This run uses the IHP SG13G2 PDK with a modified .lib file. The gates' delay, capacitance and power values were changed, so the results differ from those of the original IHP SG13G2. The other PDK files (.lef, .gds, wire RC) are unchanged.

**config.mk**
```make
export PLATFORM = ihp-sg13g2
export DESIGN_NAME = tensor_velocity_solve
export DESIGN_NICKNAME = d
export VERILOG_FILES = /design/src/rtl/tensor_flow_pkg.sv /design/src/rtl/seq_udiv.sv /design/src/rtl/tensor_velocity_solve.sv
export SDC_FILE = /design/constraint.sdc
export NUM_CORES = 2
export LEC_CHECK = 0
export ABC_AREA = 1
export ABC_CLOCK_PERIOD_IN_PS = 4400
export BUFFER_PORTS_ARGS = -buffer_cell sg13g2_buf_4
export CORE_UTILIZATION = 40
export CTS_CLUSTER_DIAMETER = 100
export CTS_CLUSTER_SIZE = 5
export DETAILED_ROUTE_END_ITERATION = 10
export LIB_FILES = /design/modified/sg13g2_stdcell_typ_1p20V_25C.lib
export PLACE_DENSITY = 0.54
export SYNTH_ARGS = -nofsm -noshare
export SYNTH_HDL_FRONTEND = slang
export SYNTH_SLANG_ARGS = --single-unit
export TNS_END_PERCENT = 30
```
**constraint.sdc**
```tcl
create_clock -name clk -period 4.4 [get_ports clk]
set_input_delay 1.1 -clock clk [delete_from_list [all_inputs] [get_ports clk]]
set_output_delay 1.1 -clock clk [all_outputs]
set_load 0.1 [all_outputs]
```
**src/rtl/tensor_flow_pkg.sv**
```systemverilog
// Shared types and constants for the structure-tensor velocity solver.
// Tensor element slots are counted in elements from the LSB of the packed word.
package tensor_flow_pkg;

  localparam int TENSOR_WIDTH_DEF = 14;
  localparam int FRAC_BITS_DEF    = TENSOR_WIDTH_DEF / 2;

  localparam int XX_OFF = 5;
  localparam int XY_OFF = 4;
  localparam int XT_OFF = 3;
  localparam int YY_OFF = 2;
  localparam int YT_OFF = 1;
  localparam int TT_OFF = 0;

  typedef struct packed {
    logic signed [TENSOR_WIDTH_DEF-1:0] xx;
    logic signed [TENSOR_WIDTH_DEF-1:0] xy;
    logic signed [TENSOR_WIDTH_DEF-1:0] xt;
    logic signed [TENSOR_WIDTH_DEF-1:0] yy;
    logic signed [TENSOR_WIDTH_DEF-1:0] yt;
    logic signed [TENSOR_WIDTH_DEF-1:0] tt;
  } tensor_t;

  typedef enum logic [2:0] {IDLE, MUL, CMB, DIV, DONE} state_t;

endpackage

```
**src/rtl/seq_udiv.sv**
```systemverilog
// Unsigned restoring divider, one quotient bit per step; sequencing is owned by the parent.
// o_quotient already includes the bit retired in a stepping cycle, so the parent can capture on the last step.
module seq_udiv #(
  parameter int NUM_W = 36,
  parameter int DEN_W = 29
) (
  input  logic             clk,
  input  logic             rst_n,
  input  logic             i_load,
  input  logic             i_step,
  input  logic [NUM_W-1:0] i_numerator,
  input  logic [DEN_W-1:0] i_denominator,
  output logic [NUM_W-1:0] o_quotient
);
  logic [NUM_W-1:0] r_q;
  logic [DEN_W-1:0] r_rem;
  logic [DEN_W-1:0] r_den;
  logic [DEN_W:0]   w_rem_sh;
  logic [DEN_W-1:0] w_rem_next;
  logic [NUM_W-1:0] w_q_next;

  always_comb begin
    w_rem_sh = {r_rem, r_q[NUM_W-1]};
    if (w_rem_sh >= {1'b0, r_den}) begin
      w_rem_next = w_rem_sh[DEN_W-1:0] - r_den;
      w_q_next   = {r_q[NUM_W-2:0], 1'b1};
    end else begin
      w_rem_next = w_rem_sh[DEN_W-1:0];
      w_q_next   = {r_q[NUM_W-2:0], 1'b0};
    end
  end

  always_ff @(posedge clk or negedge rst_n) begin
    if (!rst_n) begin
      r_q   <= '0;
      r_rem <= '0;
      r_den <= '0;
    end else if (i_load) begin
      r_q   <= i_numerator;
      r_rem <= '0;
      r_den <= i_denominator;
    end else if (i_step) begin
      r_q   <= w_q_next;
      r_rem <= w_rem_next;
    end
  end

  assign o_quotient = i_step ? w_q_next : r_q;

endmodule

```
**src/rtl/tensor_velocity_solve.sv**
```systemverilog
// Cramer's-rule flow solver: tensor word in, saturated fixed-point (vx, vy) out with the word forwarded.
// States: IDLE accept | MUL products | CMB det/num + degenerate test | DIV quotient bits | DONE hold result
module tensor_velocity_solve
  import tensor_flow_pkg::*;
#(
  parameter int TENSOR_WIDTH = TENSOR_WIDTH_DEF,
  parameter int FRAC_BITS    = TENSOR_WIDTH / 2,
  parameter int DET_MIN      = 0
) (
  input  logic                      clk,
  input  logic                      rst_n,
  input  logic                      i_in_valid,
  output logic                      o_in_ready,
  input  logic [TENSOR_WIDTH*6-1:0] i_tensors,
  output logic                      o_out_valid,
  input  logic                      i_out_ready,
  output logic [TENSOR_WIDTH*6-1:0] o_tensors_out,
  output logic [TENSOR_WIDTH-1:0]   o_vx,
  output logic [TENSOR_WIDTH-1:0]   o_vy,
  output logic                      o_degenerate
);
  localparam int TW    = TENSOR_WIDTH;
  localparam int P_W   = 2 * TW;
  localparam int D_W   = 2 * TW + 1;
  localparam int NUM_W = D_W + FRAC_BITS;
  localparam int CNT_W = $clog2(NUM_W + 1);
  localparam logic [D_W-1:0]   DET_MIN_V = D_W'(DET_MIN);
  localparam logic [NUM_W-1:0] POS_LIM   = NUM_W'((2 ** (TW - 1)) - 1);
  localparam logic [NUM_W-1:0] NEG_LIM   = NUM_W'(2 ** (TW - 1));

  function automatic logic signed [P_W-1:0] elem(input logic [TW*6-1:0] word, input int idx);
    logic [TW-1:0] e;
    e = word[idx*TW +: TW];
    return {{TW{e[TW-1]}}, e};
  endfunction

  function automatic logic signed [D_W-1:0] diff(input logic signed [P_W-1:0] a,
                                                 input logic signed [P_W-1:0] b);
    return {a[P_W-1], a} - {b[P_W-1], b};
  endfunction

  function automatic logic [D_W-1:0] mag(input logic signed [D_W-1:0] v);
    return v[D_W-1] ? -v : v;
  endfunction

  function automatic logic [TW-1:0] sat(input logic [NUM_W-1:0] q, input logic neg);
    logic [TW-1:0] r;
    if (neg) r = (q > NEG_LIM) ? NEG_LIM[TW-1:0] : -q[TW-1:0];
    else     r = (q > POS_LIM) ? POS_LIM[TW-1:0] : q[TW-1:0];
    return r;
  endfunction

  state_t                  r_state, w_state_nxt;
  logic [TW*6-1:0]         r_tensors;
  logic signed [P_W-1:0]   w_xx, w_xy, w_xt, w_yy, w_yt;
  logic signed [P_W-1:0]   r_p_xxyy, r_p_xyxy, r_p_xyyt, r_p_yyxt, r_p_xyxt, r_p_xxyt;
  logic signed [D_W-1:0]   w_det, w_num_x, w_num_y;
  logic [D_W-1:0]          w_det_mag;
  logic                    w_degen, w_load, w_step;
  logic                    r_neg_x, r_neg_y;
  logic [CNT_W-1:0]        r_cnt;
  logic [NUM_W-1:0]        w_q_x, w_q_y;
  logic [TW-1:0]           r_vx, r_vy;
  logic                    r_degen;

  assign w_xx = elem(r_tensors, XX_OFF);
  assign w_xy = elem(r_tensors, XY_OFF);
  assign w_xt = elem(r_tensors, XT_OFF);
  assign w_yy = elem(r_tensors, YY_OFF);
  assign w_yt = elem(r_tensors, YT_OFF);

  assign w_det     = diff(r_p_xxyy, r_p_xyxy);
  assign w_num_x   = diff(r_p_xyyt, r_p_yyxt);
  assign w_num_y   = diff(r_p_xyxt, r_p_xxyt);
  assign w_det_mag = mag(w_det);
  assign w_degen   = (w_det_mag <= DET_MIN_V);

  seq_udiv #(.NUM_W(NUM_W), .DEN_W(D_W)) u_div_x (
    .clk           (clk),
    .rst_n         (rst_n),
    .i_load        (w_load),
    .i_step        (w_step),
    .i_numerator   ({mag(w_num_x), {FRAC_BITS{1'b0}}}),
    .i_denominator (w_det_mag),
    .o_quotient    (w_q_x)
  );

  seq_udiv #(.NUM_W(NUM_W), .DEN_W(D_W)) u_div_y (
    .clk           (clk),
    .rst_n         (rst_n),
    .i_load        (w_load),
    .i_step        (w_step),
    .i_numerator   ({mag(w_num_y), {FRAC_BITS{1'b0}}}),
    .i_denominator (w_det_mag),
    .o_quotient    (w_q_y)
  );

  always_ff @(posedge clk or negedge rst_n) begin
    if (!rst_n) r_state <= IDLE;
    else        r_state <= w_state_nxt;
  end

  always_comb begin
    w_state_nxt = r_state;
    w_load      = 1'b0;
    w_step      = 1'b0;
    case (r_state)
      IDLE: if (i_in_valid) w_state_nxt = MUL;
      MUL:  w_state_nxt = CMB;
      CMB: begin
        if (w_degen) begin
          w_state_nxt = DONE;
        end else begin
          w_load      = 1'b1;
          w_state_nxt = DIV;
        end
      end
      DIV: begin
        w_step = 1'b1;
        if (r_cnt == CNT_W'(1)) w_state_nxt = DONE;
      end
      DONE:    if (i_out_ready) w_state_nxt = IDLE;
      default: w_state_nxt = IDLE;
    endcase
  end

  always_ff @(posedge clk or negedge rst_n) begin
    if (!rst_n) begin
      r_tensors <= '0;
      r_p_xxyy  <= '0;
      r_p_xyxy  <= '0;
      r_p_xyyt  <= '0;
      r_p_yyxt  <= '0;
      r_p_xyxt  <= '0;
      r_p_xxyt  <= '0;
      r_neg_x   <= 1'b0;
      r_neg_y   <= 1'b0;
      r_cnt     <= '0;
      r_vx      <= '0;
      r_vy      <= '0;
      r_degen   <= 1'b0;
    end else begin
      case (r_state)
        IDLE: if (i_in_valid) r_tensors <= i_tensors;
        MUL: begin
          r_p_xxyy <= w_xx * w_yy;
          r_p_xyxy <= w_xy * w_xy;
          r_p_xyyt <= w_xy * w_yt;
          r_p_yyxt <= w_yy * w_xt;
          r_p_xyxt <= w_xy * w_xt;
          r_p_xxyt <= w_xx * w_yt;
        end
        CMB: begin
          r_neg_x <= w_num_x[D_W-1] ^ w_det[D_W-1];
          r_neg_y <= w_num_y[D_W-1] ^ w_det[D_W-1];
          r_cnt   <= CNT_W'(NUM_W);
          r_degen <= w_degen;
          if (w_degen) begin
            r_vx <= '0;
            r_vy <= '0;
          end
        end
        DIV: begin
          r_cnt <= r_cnt - CNT_W'(1);
          // last step: quotient port already carries the final bit
          if (r_cnt == CNT_W'(1)) begin
            r_vx <= sat(w_q_x, r_neg_x);
            r_vy <= sat(w_q_y, r_neg_y);
          end
        end
        default: ;
      endcase
    end
  end

  assign o_in_ready    = (r_state == IDLE);
  assign o_out_valid   = (r_state == DONE);
  assign o_tensors_out = r_tensors;
  assign o_vx          = r_vx;
  assign o_vy          = r_vy;
  assign o_degenerate  = r_degen;

endmodule

```
**ihp-sg13g2_excerpts/config.mk**
```make
# From ihp-sg13g2/config.mk (excerpt)
# The design's config.mk overrides what is set with ?=.
export DONT_USE_CELLS += \
sg13g2_lgcp_1 \
sg13g2_sighold \
sg13g2_slgcp_1 \
sg13g2_dfrbp_2
export CORE_MARGIN ?= 17.5
export PLACE_DENSITY ?= 0.65
export MIN_ROUTING_LAYER    ?= Metal2
export MAX_ROUTING_LAYER    ?= Metal5
```
**ihp-sg13g2_excerpts/tech.lef**
```lef
# From ihp-sg13g2/lef/sg13g2_tech.lef (excerpt)
LAYER Metal1
  TYPE ROUTING ;
  DIRECTION HORIZONTAL ;
  PITCH 0.42 ;
  WIDTH 0.16 ;
END Metal1
LAYER Metal2
  TYPE ROUTING ;
  DIRECTION VERTICAL ;
  PITCH 0.48 ;
  WIDTH 0.20 ;
END Metal2
LAYER Metal3
  TYPE ROUTING ;
  DIRECTION HORIZONTAL ;
  PITCH 0.42 ;
  WIDTH 0.20 ;
END Metal3
LAYER Metal4
  TYPE ROUTING ;
  DIRECTION VERTICAL ;
  PITCH 0.48 ;
  WIDTH 0.20 ;
END Metal4
LAYER Metal5
  TYPE ROUTING ;
  DIRECTION HORIZONTAL ;
  PITCH 0.42 ;
  WIDTH 0.20 ;
END Metal5
# From ihp-sg13g2/lef/sg13g2_stdcell.lef (excerpt)
SITE CoreSite
  CLASS CORE ;
  SIZE 0.48 BY 3.78 ;
END CoreSite
```
**ihp-sg13g2_excerpts/setRC.tcl**
```tcl
# From ihp-sg13g2/setRC.tcl (excerpt)
# Resistance in kohm and capacitance in pF, per um of wire. Final timing uses extracted values instead.
set_layer_rc -layer Metal2 -resistance 2.53519E-03 -capacitance 1.69121E-04
set_layer_rc -layer Metal3 -resistance 1.54329E-03 -capacitance 1.82832E-04
set_layer_rc -layer Metal4 -resistance 6.31424E-04 -capacitance 1.66454E-04
set_layer_rc -layer Metal5 -resistance 6.84051E-04 -capacitance 8.57431E-05
set_wire_rc -signal -resistance 2.07259E-03 -capacitance 1.73072E-04
set_wire_rc -clock -resistance 2.48603E-03 -capacitance 1.44812E-04
```
**ihp-sg13g2_excerpts/modified/cells.lib**
```liberty
/* modified .lib: these are not the original PDK's values */
/* An excerpt, not the whole library; the values are the modified ones that the flow read. Cells:
   for some kinds of gate, the type with the most total area after synthesis. It also covers part of
   the worst setup path after synthesis. Delay tables are given for some arcs of that path, cut to
   the rows and columns near its slews and loads. Of an arc's conditions, only those that set its
   delay on the path are kept. The other tables are samples, cut to their first index points.
   Everything else is left out. */
/* /design/modified/sg13g2_stdcell_typ_1p20V_25C.lib (modified) */
library (sg13g2_stdcell_typ_1p20V_25C) {
  delay_model : table_lookup;
  capacitive_load_unit (1,pf);
  leakage_power_unit : "1pW";
  time_unit : "1ns";
  voltage_unit : "1V";
  nom_voltage : 1.2;
  power_lut_template (POWER_7x7ds1) {
    variable_1 : input_transition_time;
    variable_2 : total_output_net_capacitance;
  }
  lu_table_template (TIMING_DELAY_7x7ds1) {
    variable_1 : input_net_transition;
    variable_2 : total_output_net_capacitance;
  }
  power_lut_template (passive_POWER_7x1ds1) {
    variable_1 : input_transition_time;
  }
  cell (sg13g2_a21oi_1) {
    area : 9.072;
    cell_leakage_power : 88.1473;
    pin (Y) {
      direction : "output";
      function : "!((A1*A2)+B1)";
    }
    pin (A1) {
      direction : "input";
      capacitance : 0.00301392;
    }
    pin (A2) {
      direction : "input";
      capacitance : 0.00304949;
    }
    pin (B1) {
      direction : "input";
      capacitance : 0.00287829;
    }
  }
  cell (sg13g2_a21oi_2) {
    area : 14.5152;
    pin (Y) {
      direction : "output";
      function : "!((A1*A2)+B1)";
      timing () {
        related_pin : "A2";
        timing_sense : negative_unate;
        timing_type : combinational;
        cell_fall (TIMING_DELAY_7x7ds1) {
          index_1 ("0.0186, 0.0966, 0.174");
          index_2 ("0.001, 0.0468");
          values ( \
            "0.0374671, 0.126891", \
            "0.0632045, 0.161287", \
            "0.0797057, 0.190974" \
          );
        }
      }
    }
    pin (A1) {
      direction : "input";
      capacitance : 0.00581304;
    }
    pin (A2) {
      direction : "input";
      capacitance : 0.00608028;
    }
    pin (B1) {
      direction : "input";
      capacitance : 0.00564011;
    }
  }
  cell (sg13g2_and2_1) {
    area : 9.072;
    cell_leakage_power : 162.38;
    pin (X) {
      direction : "output";
      function : "(A*B)";
      timing () {
        related_pin : "A";
        timing_sense : positive_unate;
        timing_type : combinational;
        cell_rise (TIMING_DELAY_7x7ds1) {
          index_1 ("0.0186, 0.0966");
          index_2 ("0.001, 0.0234");
          values ( \
            "0.0550269, 0.112118", \
            "0.0817444, 0.139643" \
          );
        }
      }
    }
    pin (A) {
      direction : "input";
      capacitance : 0.00223745;
    }
    pin (B) {
      direction : "input";
      capacitance : 0.00223179;
    }
  }
  cell (sg13g2_buf_1) {
    area : 7.2576;
    pin (X) {
      direction : "output";
      function : "A";
      timing () {
        related_pin : "A";
        timing_sense : positive_unate;
        timing_type : combinational;
        cell_rise (TIMING_DELAY_7x7ds1) {
          index_1 ("0.0186, 0.0966, 0.174");
          index_2 ("0.001, 0.0234");
          values ( \
            "0.0382697, 0.0887925", \
            "0.0638902, 0.114906", \
            "0.0799168, 0.1315" \
          );
        }
      }
    }
    pin (A) {
      direction : "input";
      capacitance : 0.00278397;
    }
  }
  cell (sg13g2_buf_8) {
    area : 23.5872;
    cell_leakage_power : 561.079;
    pin (X) {
      direction : "output";
      function : "A";
    }
    pin (A) {
      direction : "input";
      capacitance : 0.0105359;
    }
  }
  cell (sg13g2_dfrbpq_1) {
    area : 48.9888;
    cell_leakage_power : 490.095;
    pin (Q) {
      direction : "output";
      function : "IQ";
      timing () {
        related_pin : "CLK";
        timing_sense : non_unate;
        timing_type : rising_edge;
        cell_rise (TIMING_DELAY_7x7ds1) {
          index_1 ("0.0186, 0.0966");
          index_2 ("0.108, 0.18");
          values ( \
            "0.365027, 0.524369", \
            "0.395414, 0.554857" \
          );
        }
      }
    }
    pin (CLK) {
      direction : "input";
      capacitance : 0.00337901;
      internal_power () {
        rise_power (passive_POWER_7x1ds1) {
          index_1 ("0.0186, 0.0966, 0.174");
          values ( \
            "0.0184482, 0.017803, 0.0178471" \
          );
        }
      }
    }
    pin (D) {
      direction : "input";
      capacitance : 0.00173194;
    }
    pin (RESET_B) {
      direction : "input";
      capacitance : 0.00620573;
    }
    ff (IQ,IQN) {
      clear : "RESET_B'";
      clocked_on : "CLK";
      next_state : "D";
    }
  }
  cell (sg13g2_inv_1) {
    area : 5.4432;
    cell_leakage_power : 81.2741;
    pin (Y) {
      direction : "output";
      function : "!(A)";
    }
    pin (A) {
      direction : "input";
      capacitance : 0.00335492;
    }
  }
  cell (sg13g2_inv_4) {
    area : 10.8864;
    pin (Y) {
      direction : "output";
      function : "!(A)";
      timing () {
        related_pin : "A";
        timing_sense : negative_unate;
        timing_type : combinational;
        cell_fall (TIMING_DELAY_7x7ds1) {
          index_1 ("0.0186, 0.0966, 0.174");
          index_2 ("0.001, 0.0936");
          values ( \
            "0.0151261, 0.0670663", \
            "0.0297417, 0.10944", \
            "0.0371385, 0.141013" \
          );
        }
      }
    }
    pin (A) {
      direction : "input";
      capacitance : 0.0131287;
    }
  }
  cell (sg13g2_mux2_1) {
    area : 18.144;
    cell_leakage_power : 229.095;
    pin (X) {
      direction : "output";
      function : "(!S*A0)+(S*A1)";
      timing () {
        related_pin : "A0";
        timing_sense : positive_unate;
        timing_type : combinational;
        cell_rise (TIMING_DELAY_7x7ds1) {
          index_1 ("0.0186, 0.0966, 0.174");
          index_2 ("0.001, 0.0234");
          values ( \
            "0.0715415, 0.135491", \
            "0.103701, 0.167952", \
            "0.125585, 0.190644" \
          );
        }
      }
    }
    pin (A0) {
      direction : "input";
      capacitance : 0.00305861;
    }
    pin (A1) {
      direction : "input";
      capacitance : 0.00317307;
    }
    pin (S) {
      direction : "input";
      capacitance : 0.00555534;
    }
  }
  cell (sg13g2_nand2_1) {
    area : 7.2576;
    cell_leakage_power : 47.9349;
    pin (Y) {
      direction : "output";
      function : "!(A*B)";
      internal_power () {
        related_pin : "B";
        rise_power (POWER_7x7ds1) {
          index_1 ("0.0186, 0.0966");
          index_2 ("0.001, 0.0234, 0.039");
          values ( \
            "0.00201406, 0.00216639, 0.00214091", \
            "0.00185655, 0.00202584, 0.0020312" \
          );
        }
      }
    }
    pin (A) {
      direction : "input";
      capacitance : 0.00236646;
    }
    pin (B) {
      direction : "input";
      capacitance : 0.00244206;
    }
  }
  cell (sg13g2_nand2b_2) {
    area : 14.5152;
    pin (Y) {
      direction : "output";
      function : "!(!A_N*B)";
      timing () {
        related_pin : "A_N";
        timing_sense : positive_unate;
        timing_type : combinational;
        cell_fall (TIMING_DELAY_7x7ds1) {
          index_1 ("0.0186, 0.0966");
          index_2 ("0.001, 0.0468");
          values ( \
            "0.0589495, 0.131763", \
            "0.0856709, 0.158642" \
          );
        }
      }
    }
    pin (A_N) {
      direction : "input";
      capacitance : 0.00180374;
    }
    pin (B) {
      direction : "input";
      capacitance : 0.00460484;
    }
  }
  cell (sg13g2_nor2_1) {
    area : 7.2576;
    cell_leakage_power : 48.9249;
    pin (Y) {
      direction : "output";
      function : "!(A+B)";
      timing () {
        related_pin : "B";
        timing_sense : negative_unate;
        timing_type : combinational;
        cell_rise (TIMING_DELAY_7x7ds1) {
          index_1 ("0.0186, 0.0966, 0.174");
          index_2 ("0.001, 0.0234");
          values ( \
            "0.0177219, 0.083942", \
            "0.0291592, 0.101594", \
            "0.0353371, 0.118224" \
          );
        }
      }
    }
    pin (A) {
      direction : "input";
      capacitance : 0.00279743;
    }
    pin (B) {
      direction : "input";
      capacitance : 0.00268554;
    }
  }
  cell (sg13g2_o21ai_1) {
    area : 9.072;
    cell_leakage_power : 124.107;
    pin (Y) {
      direction : "output";
      function : "!((A1+A2)*B1)";
      timing () {
        related_pin : "A2";
        timing_sense : negative_unate;
        timing_type : combinational;
        cell_rise (TIMING_DELAY_7x7ds1) {
          index_1 ("0.0186, 0.0966, 0.174");
          index_2 ("0.001, 0.0234");
          values ( \
            "0.0292419, 0.108182", \
            "0.0439487, 0.125996", \
            "0.054271, 0.143398" \
          );
        }
      }
    }
    pin (A1) {
      direction : "input";
      capacitance : 0.00289953;
    }
    pin (A2) {
      direction : "input";
      capacitance : 0.00287292;
    }
    pin (B1) {
      direction : "input";
      capacitance : 0.00276028;
    }
  }
  cell (sg13g2_or2_1) {
    area : 9.072;
    cell_leakage_power : 88.4691;
    pin (X) {
      direction : "output";
      function : "(A+B)";
      timing () {
        related_pin : "A";
        timing_sense : positive_unate;
        timing_type : combinational;
        cell_rise (TIMING_DELAY_7x7ds1) {
          index_1 ("0.0186, 0.0966, 0.174");
          index_2 ("0.001, 0.0234, 0.039");
          values ( \
            "0.0281833, 0.0611705, 0.082887", \
            "0.0467652, 0.080014, 0.101757", \
            "0.0587485, 0.092432, 0.114155" \
          );
        }
      }
    }
    pin (A) {
      direction : "input";
      capacitance : 0.00288844;
    }
    pin (B) {
      direction : "input";
      capacitance : 0.00268763;
    }
  }
  cell (sg13g2_xnor2_1) {
    area : 14.5152;
    cell_leakage_power : 216.191;
    pin (Y) {
      direction : "output";
      function : "!(A^B)";
      timing () {
        related_pin : "B";
        timing_sense : positive_unate;
        timing_type : combinational;
        when : "A";
        cell_rise (TIMING_DELAY_7x7ds1) {
          index_1 ("0.0186, 0.0966");
          index_2 ("0.001, 0.0234");
          values ( \
            "0.0367588, 0.0728438", \
            "0.0541787, 0.0910775" \
          );
        }
      }
      timing () {
        related_pin : "B";
        timing_sense : non_unate;
        timing_type : combinational;
        cell_rise (TIMING_DELAY_7x7ds1) {
          index_1 ("0.0186, 0.0966, 0.174");
          index_2 ("0.001, 0.0234, 0.039");
          values ( \
            "0.0254556, 0.0973134, 0.145926", \
            "0.0407371, 0.11676, 0.165529", \
            "0.050321, 0.135268, 0.184561" \
          );
        }
      }
      internal_power () {
        related_pin : "B";
        rise_power (POWER_7x7ds1) {
          index_1 ("0.0186, 0.0966");
          index_2 ("0.001, 0.0234, 0.039");
          values ( \
            "0.0124888, 0.0124369, 0.0121536", \
            "0.0119594, 0.0122069, 0.0121468" \
          );
        }
      }
    }
    pin (A) {
      direction : "input";
      capacitance : 0.00624019;
    }
    pin (B) {
      direction : "input";
      capacitance : 0.00564802;
    }
  }
}
```
(results with the modified .lib)
# Use of the excerpt's cells after synthesis
synth_cell_usage:
  columns: ["cell_type", "n", "area_um2"]
  rows:
  - ["xnor2_1", 1671, 24254.9]
  - ["dfrbpq_1", 448, 21947.0]
  - ["nand2_1", 1923, 13956.4]
  - ["o21ai_1", 1490, 13517.3]
  - ["nor2_1", 1652, 11989.6]
  - ["inv_1", 1169, 6363.1]
  - ["buf_8", 118, 2783.3]
  - ["a21oi_1", 192, 1741.8]
  - ["and2_1", 148, 1342.7]
  - ["buf_1", 174, 1262.8]
  - ["inv_4", 41, 446.3]
  - ["mux2_1", 15, 272.2]
  - ["or2_1", 29, 263.1]
  - ["a21oi_2", 12, 174.2]
  - ["nand2b_2", 9, 130.6]
  - ["other types (25)", 3025, 37275.6]
  - ["all cells", 12116, 137720.8]

# Cell delays on the worst setup path before layout
# OpenSTA, ideal clock, no wires.
synth_path_start:
  path_kind: "reg2reg"
  launch_clock_arrival_ns: 0.0000
synth_path_arcs:
  columns: ["cell_type", "pins", "edge_in_out", "in_slew_ns", "fanout", "load_pF", "arc_delay_ns"]
  rows:
  - ["dfrbpq_1", "CLK -> Q", "rise -> rise", 0.0000, 2, 0.1107, 0.3638]
  - ["buf_8", "A -> X", "rise -> rise", 0.3625, 9, 0.0414, 0.1361]
  - ["inv_4", "A -> Y", "rise -> fall", 0.0372, 2, 0.0130, 0.0262]
  - ["buf_8", "A -> X", "fall -> fall", 0.0180, 10, 0.0318, 0.0566]
  - ["nor2_1", "A -> Y", "fall -> rise", 0.0211, 1, 0.0048, 0.0323]
  - ["buf_4", "A -> X", "rise -> rise", 0.0291, 5, 0.0376, 0.0819]
  - ["a21oi_1", "A1 -> Y", "rise -> fall", 0.0417, 1, 0.0056, 0.0630]
  - ["xnor2_1", "B -> Y", "fall -> rise", 0.0519, 2, 0.0080, 0.0551]
  - ["and2_1", "A -> X", "rise -> rise", 0.0550, 1, 0.0028, 0.0722]
  - ["buf_1", "A -> X", "rise -> rise", 0.0224, 2, 0.0090, 0.0575]
  - ["xor2_1", "A -> X", "rise -> rise", 0.0359, 2, 0.0091, 0.0693]
  - ["xnor2_1", "B -> Y", "rise -> rise", 0.0558, 2, 0.0082, 0.0568]
  - ["[... 11 more ...]", null, null, null, null, null, null]
  - ["inv_4", "A -> Y", "rise -> fall", 0.0634, 3, 0.0138, 0.0329]
  - ["nor2_1", "B -> Y", "fall -> rise", 0.0226, 2, 0.0180, 0.0689]
  - ["inv_4", "A -> Y", "rise -> fall", 0.0822, 3, 0.0106, 0.0348]
  - ["nor2_1", "B -> Y", "fall -> rise", 0.0232, 1, 0.0062, 0.0338]
  - ["a21oi_2", "A2 -> Y", "rise -> fall", 0.0362, 2, 0.0038, 0.0489]
  - ["nand2b_2", "A_N -> Y", "fall -> fall", 0.0357, 2, 0.0082, 0.0763]
  - ["a21oi_2", "A1 -> Y", "fall -> rise", 0.0284, 1, 0.0028, 0.0470]
  - ["nor2_1", "B -> Y", "rise -> fall", 0.0350, 1, 0.0026, 0.0153]
  - ["nor2_1", "B -> Y", "fall -> rise", 0.0136, 1, 0.0027, 0.0221]
  - ["nor3_1", "C -> Y", "rise -> fall", 0.0213, 1, 0.0056, 0.0175]
  - ["xor2_1", "B -> X", "fall -> fall", 0.0199, 1, 0.0027, 0.0465]
  - ["o21ai_1", "A2 -> Y", "fall -> rise", 0.0237, 1, 0.0017, 0.0328]
synth_capture:
  arrival_ns: 2.1476
  required_time_ns: 4.3051
  setup_slack_ns: 2.1575

(results with the modified .lib)
==> impl_metrics.env <==
export IMPL_cp_data_arrival_time_ps=3010
export IMPL_yosys_area_top_type="xnor2_1"
export IMPL_critPathMaxStageDelay_ps=290
export IMPL_final_common_cell="nand2_1"
export IMPL_timing_setup_tns_ps=0
export IMPL_synth_distinct_cells=40
export IMPL_drive_gt1_share_pct=7.24
export IMPL_io_buffer_count=202
export IMPL_post_cts_resized=0
export IMPL_cpMostUsedCell="nor2b_2"
export IMPL_dp_cells=12300
export IMPL_grt_overflow_total=0
export IMPL_drv_cap=0
export IMPL_grt_pass1_wl_um=520000
export IMPL_finalNetCount=12500
export IMPL_path_depth=42
export IMPL_antenna_found_initial=1
export IMPL_max_freq_mhz=356
export IMPL_finalCriticalPeriod_ps=2810
export IMPL_cts_tree="done"
export IMPL_taps=0
export IMPL_cp_slowest_cell="dfrbpq_1"
export IMPL_clock_path_buffers=3
export IMPL_instances_no_fill=12500
export IMPL_required_ps=4600
export IMPL_cp_max_fo=8
export IMPL_num_vias=74200
export IMPL_initial_core_util_pct=40.4
export IMPL_drt_iter0_drc=3859
export IMPL_setup_viol=0
export IMPL_yosysTopAreaCellShare_pct=17.6
export IMPL_syn_cell_area_mm2=0.138
export IMPL_synthTopCellsByArea="xnor2_1 18%, dfrbpq_1 16%, xor2_1 10%, nand2_1 10%, o21ai_1 9.8%"
export IMPL_syn_to_final_growth_pct=3.00
export IMPL_reg2reg_slack_ps=1590
export IMPL_failed_checks="max-fanout violations"
export IMPL_ys_seq_elements=448
export IMPL_clkTransAtPathRegs_ps=20
export IMPL_gr_usage_all_layers_pct=11.6
export IMPL_cp_endpoint="r_p_xyxt[23]$_DFFE_PN0P_"
export IMPL_pin_count=203
export IMPL_regArea_mm2=0.0219
export IMPL_viasPerCell=5.95
export IMPL_hold_path_class="reg -> reg"
export IMPL_slew_limit_headroom_pct=67.9
export IMPL_root_buffer="buf_16"
export IMPL_h_tree_depth=4
export IMPL_grt_pass1_vias=72500
export IMPL_dp_final_hpwl_um=300000
export IMPL_multi_input_area_mm2=0.0990
export IMPL_crit_path_start_kind="register"
export IMPL_drv_fanout=2
export IMPL_drv_slew=0
export IMPL_wl_metal4_um=15000
export IMPL_synth_warnings=1
export IMPL_gp_congestion=0.515
export IMPL_wl_metal3_um=167000
export IMPL_holdWs_ps=209
export IMPL_core_area_mm2=0.341
export IMPL_grt_start_max_net_pins=17
export IMPL_synth_area_per_cell_um2=11.4
export IMPL_die_h_um=622
export IMPL_path_delay_family="simple AND/OR/NAND/NOR gates"
export IMPL_reg2reg_from="o_tensors_out[59]$_DFFE_PN0P_"
export IMPL_status="finished with violations"
export IMPL_firstDrtPassIters=5
export IMPL_crit_buf_inv=5
export IMPL_wirelength_um=355000
export IMPL_postCtsSetupRepairBufs=0
export IMPL_die_area_mm2=0.387
export IMPL_wl_metal2_um=171000
export IMPL_cts_hold_buf=0
export IMPL_critical_path_endpoint_type="register"
export IMPL_syn_instance_count=12100
export IMPL_final_cell_mix="1923 x nand2_1, 1671 x xnor2_1, 1652 x nor2_1"
export IMPL_r2r_end="r_p_xyxt[23]$_DFFE_PN0P_"
export IMPL_critPathLaunch="o_tensors_out[59]$_DFFE_PN0P_"
export IMPL_ant_nets=0
export IMPL_hold_depth=2
export IMPL_num_rows=154
export IMPL_synth_seq_area_share_pct=15.9
export IMPL_post_drt_wl_per_cell_um=28.4
export IMPL_hold_viol_final=0
export IMPL_num_fill_cells=22500
export IMPL_fin_skew_ps=36.1
export IMPL_die_width_um=622
export IMPL_rsz0062_at_grt="no"
export IMPL_drc=0
export IMPL_worstSkewPairLatency_ps=330
export IMPL_worst_slew_pin_transition_ps=805
export IMPL_syn_nets=12200
export IMPL_critical_path_class="reg -> reg"
export IMPL_worst_r2r_cell_count=42
export IMPL_finalCritPeriodShare_pct=63.9
export IMPL_cts_sinks=448
export IMPL_cts_buffers=115
-- worst min-delay path by stage --
| stage | start | endpoint |
|---|---|---|
| after global placement | r_p_xxyt[15]$_DFFE_PN0P_ | r_p_xxyt[15]$_DFFE_PN0P_ |
| after floorplan | r_p_xyyt[15]$_DFFE_PN0P_ | r_p_xyyt[15]$_DFFE_PN0P_ |
| after global routing | u_div_x.r_q[15]$_DFF_PN0_ | u_div_x.r_q[16]$_DFF_PN0_ |
| after detailed placement | r_p_yyxt[5]$_DFFE_PN0P_ | r_p_yyxt[5]$_DFFE_PN0P_ |
| after CTS | u_div_x.r_q[15]$_DFF_PN0_ | u_div_x.r_q[16]$_DFF_PN0_ |
| final | o_vx[9]$_DFFE_PN0P_ | o_vx[9]$_DFFE_PN0P_ |
-- routing by layer --
metal | part of all wire, % | up-vias | GRT usage, %
Metal1 | - | 38400 | -
Metal2 | 48 | 34100 | 26.1
Metal3 | 47 | 1697 | 20.2
Metal4 | 4.2 | 52 | 0.398
Metal5 | 0.28 | - | 0.0793
-- layout make-up --
cell class | instances | area share, %
Multi-Input combinational cell | 9789 | 69.8
Clock buffer | 136 | 4.24
Antenna cell | 4 | 0.0153
Clock inverter | 13 | 0.0601
Sequential cell | 448 | 15.5
Timing Repair Buffer | 788 | 5.07
Inverter | 1303 | 5.37
-- sequential cells by signal, indices dropped and copies added (netlist names), 29 cells and up --
| signal | cells |
|---|---|
| u_div_x.r_q | 36 |
| u_div_y.r_q | 36 |
| u_div_x.r_rem | 29 |
| u_div_y.r_rem | 29 |
| o_tensors_out | 84 |
-- per-stage QoR --
stage	setup slack, ps	instance area, um2	util [%]
2_1_floorplan	2160	138000	-
3_3_place_gp	1640	136000	39.8
3_5_place_dp	1600	136000	39.8
4_1_cts	1570	142000	41.6
5_1_grt	1230	142000	41.6
6_report	1590	142000	41.6
-- tightest hold or removal path, cell delays in order, from the launching register on --
cell and delay [ps]:
dfrbpq_1 140, nand2_1 30, o21ai_1 20
-- synthesized netlist by cell type (all sizes together) --
master / count
nor3: 300
a21o: 84
nor2b: 500
o21ai: 1490
and3: 1
or4: 1
nand3b: 30
a221oi: 10
nand3: 75
inv: 1303
xnor2: 1671
nand2: 1991
nand2b: 329
a21oi: 204
a22oi: 81
or2: 35
buf: 576
and2: 149
nor2: 1815
dfrbpq: 448
nand4: 7
nor4: 18
mux2: 15
xor2: 983
-- logic make-up after synthesis --
kind of cell | after synthesis | share of synthesized area, %
simple gates | 5251 | 31.0
xor+xnor | 2654 | 28.0
buf+inv | 1879 | 12.2
compound gates | 1869 | 12.7
flops | 448 | 15.9
mux | 15 | 0.198
Power is left out: the tool's default activity adds up to more than one toggle a clock period on the data nets, which glitch-free logic cannot reach.
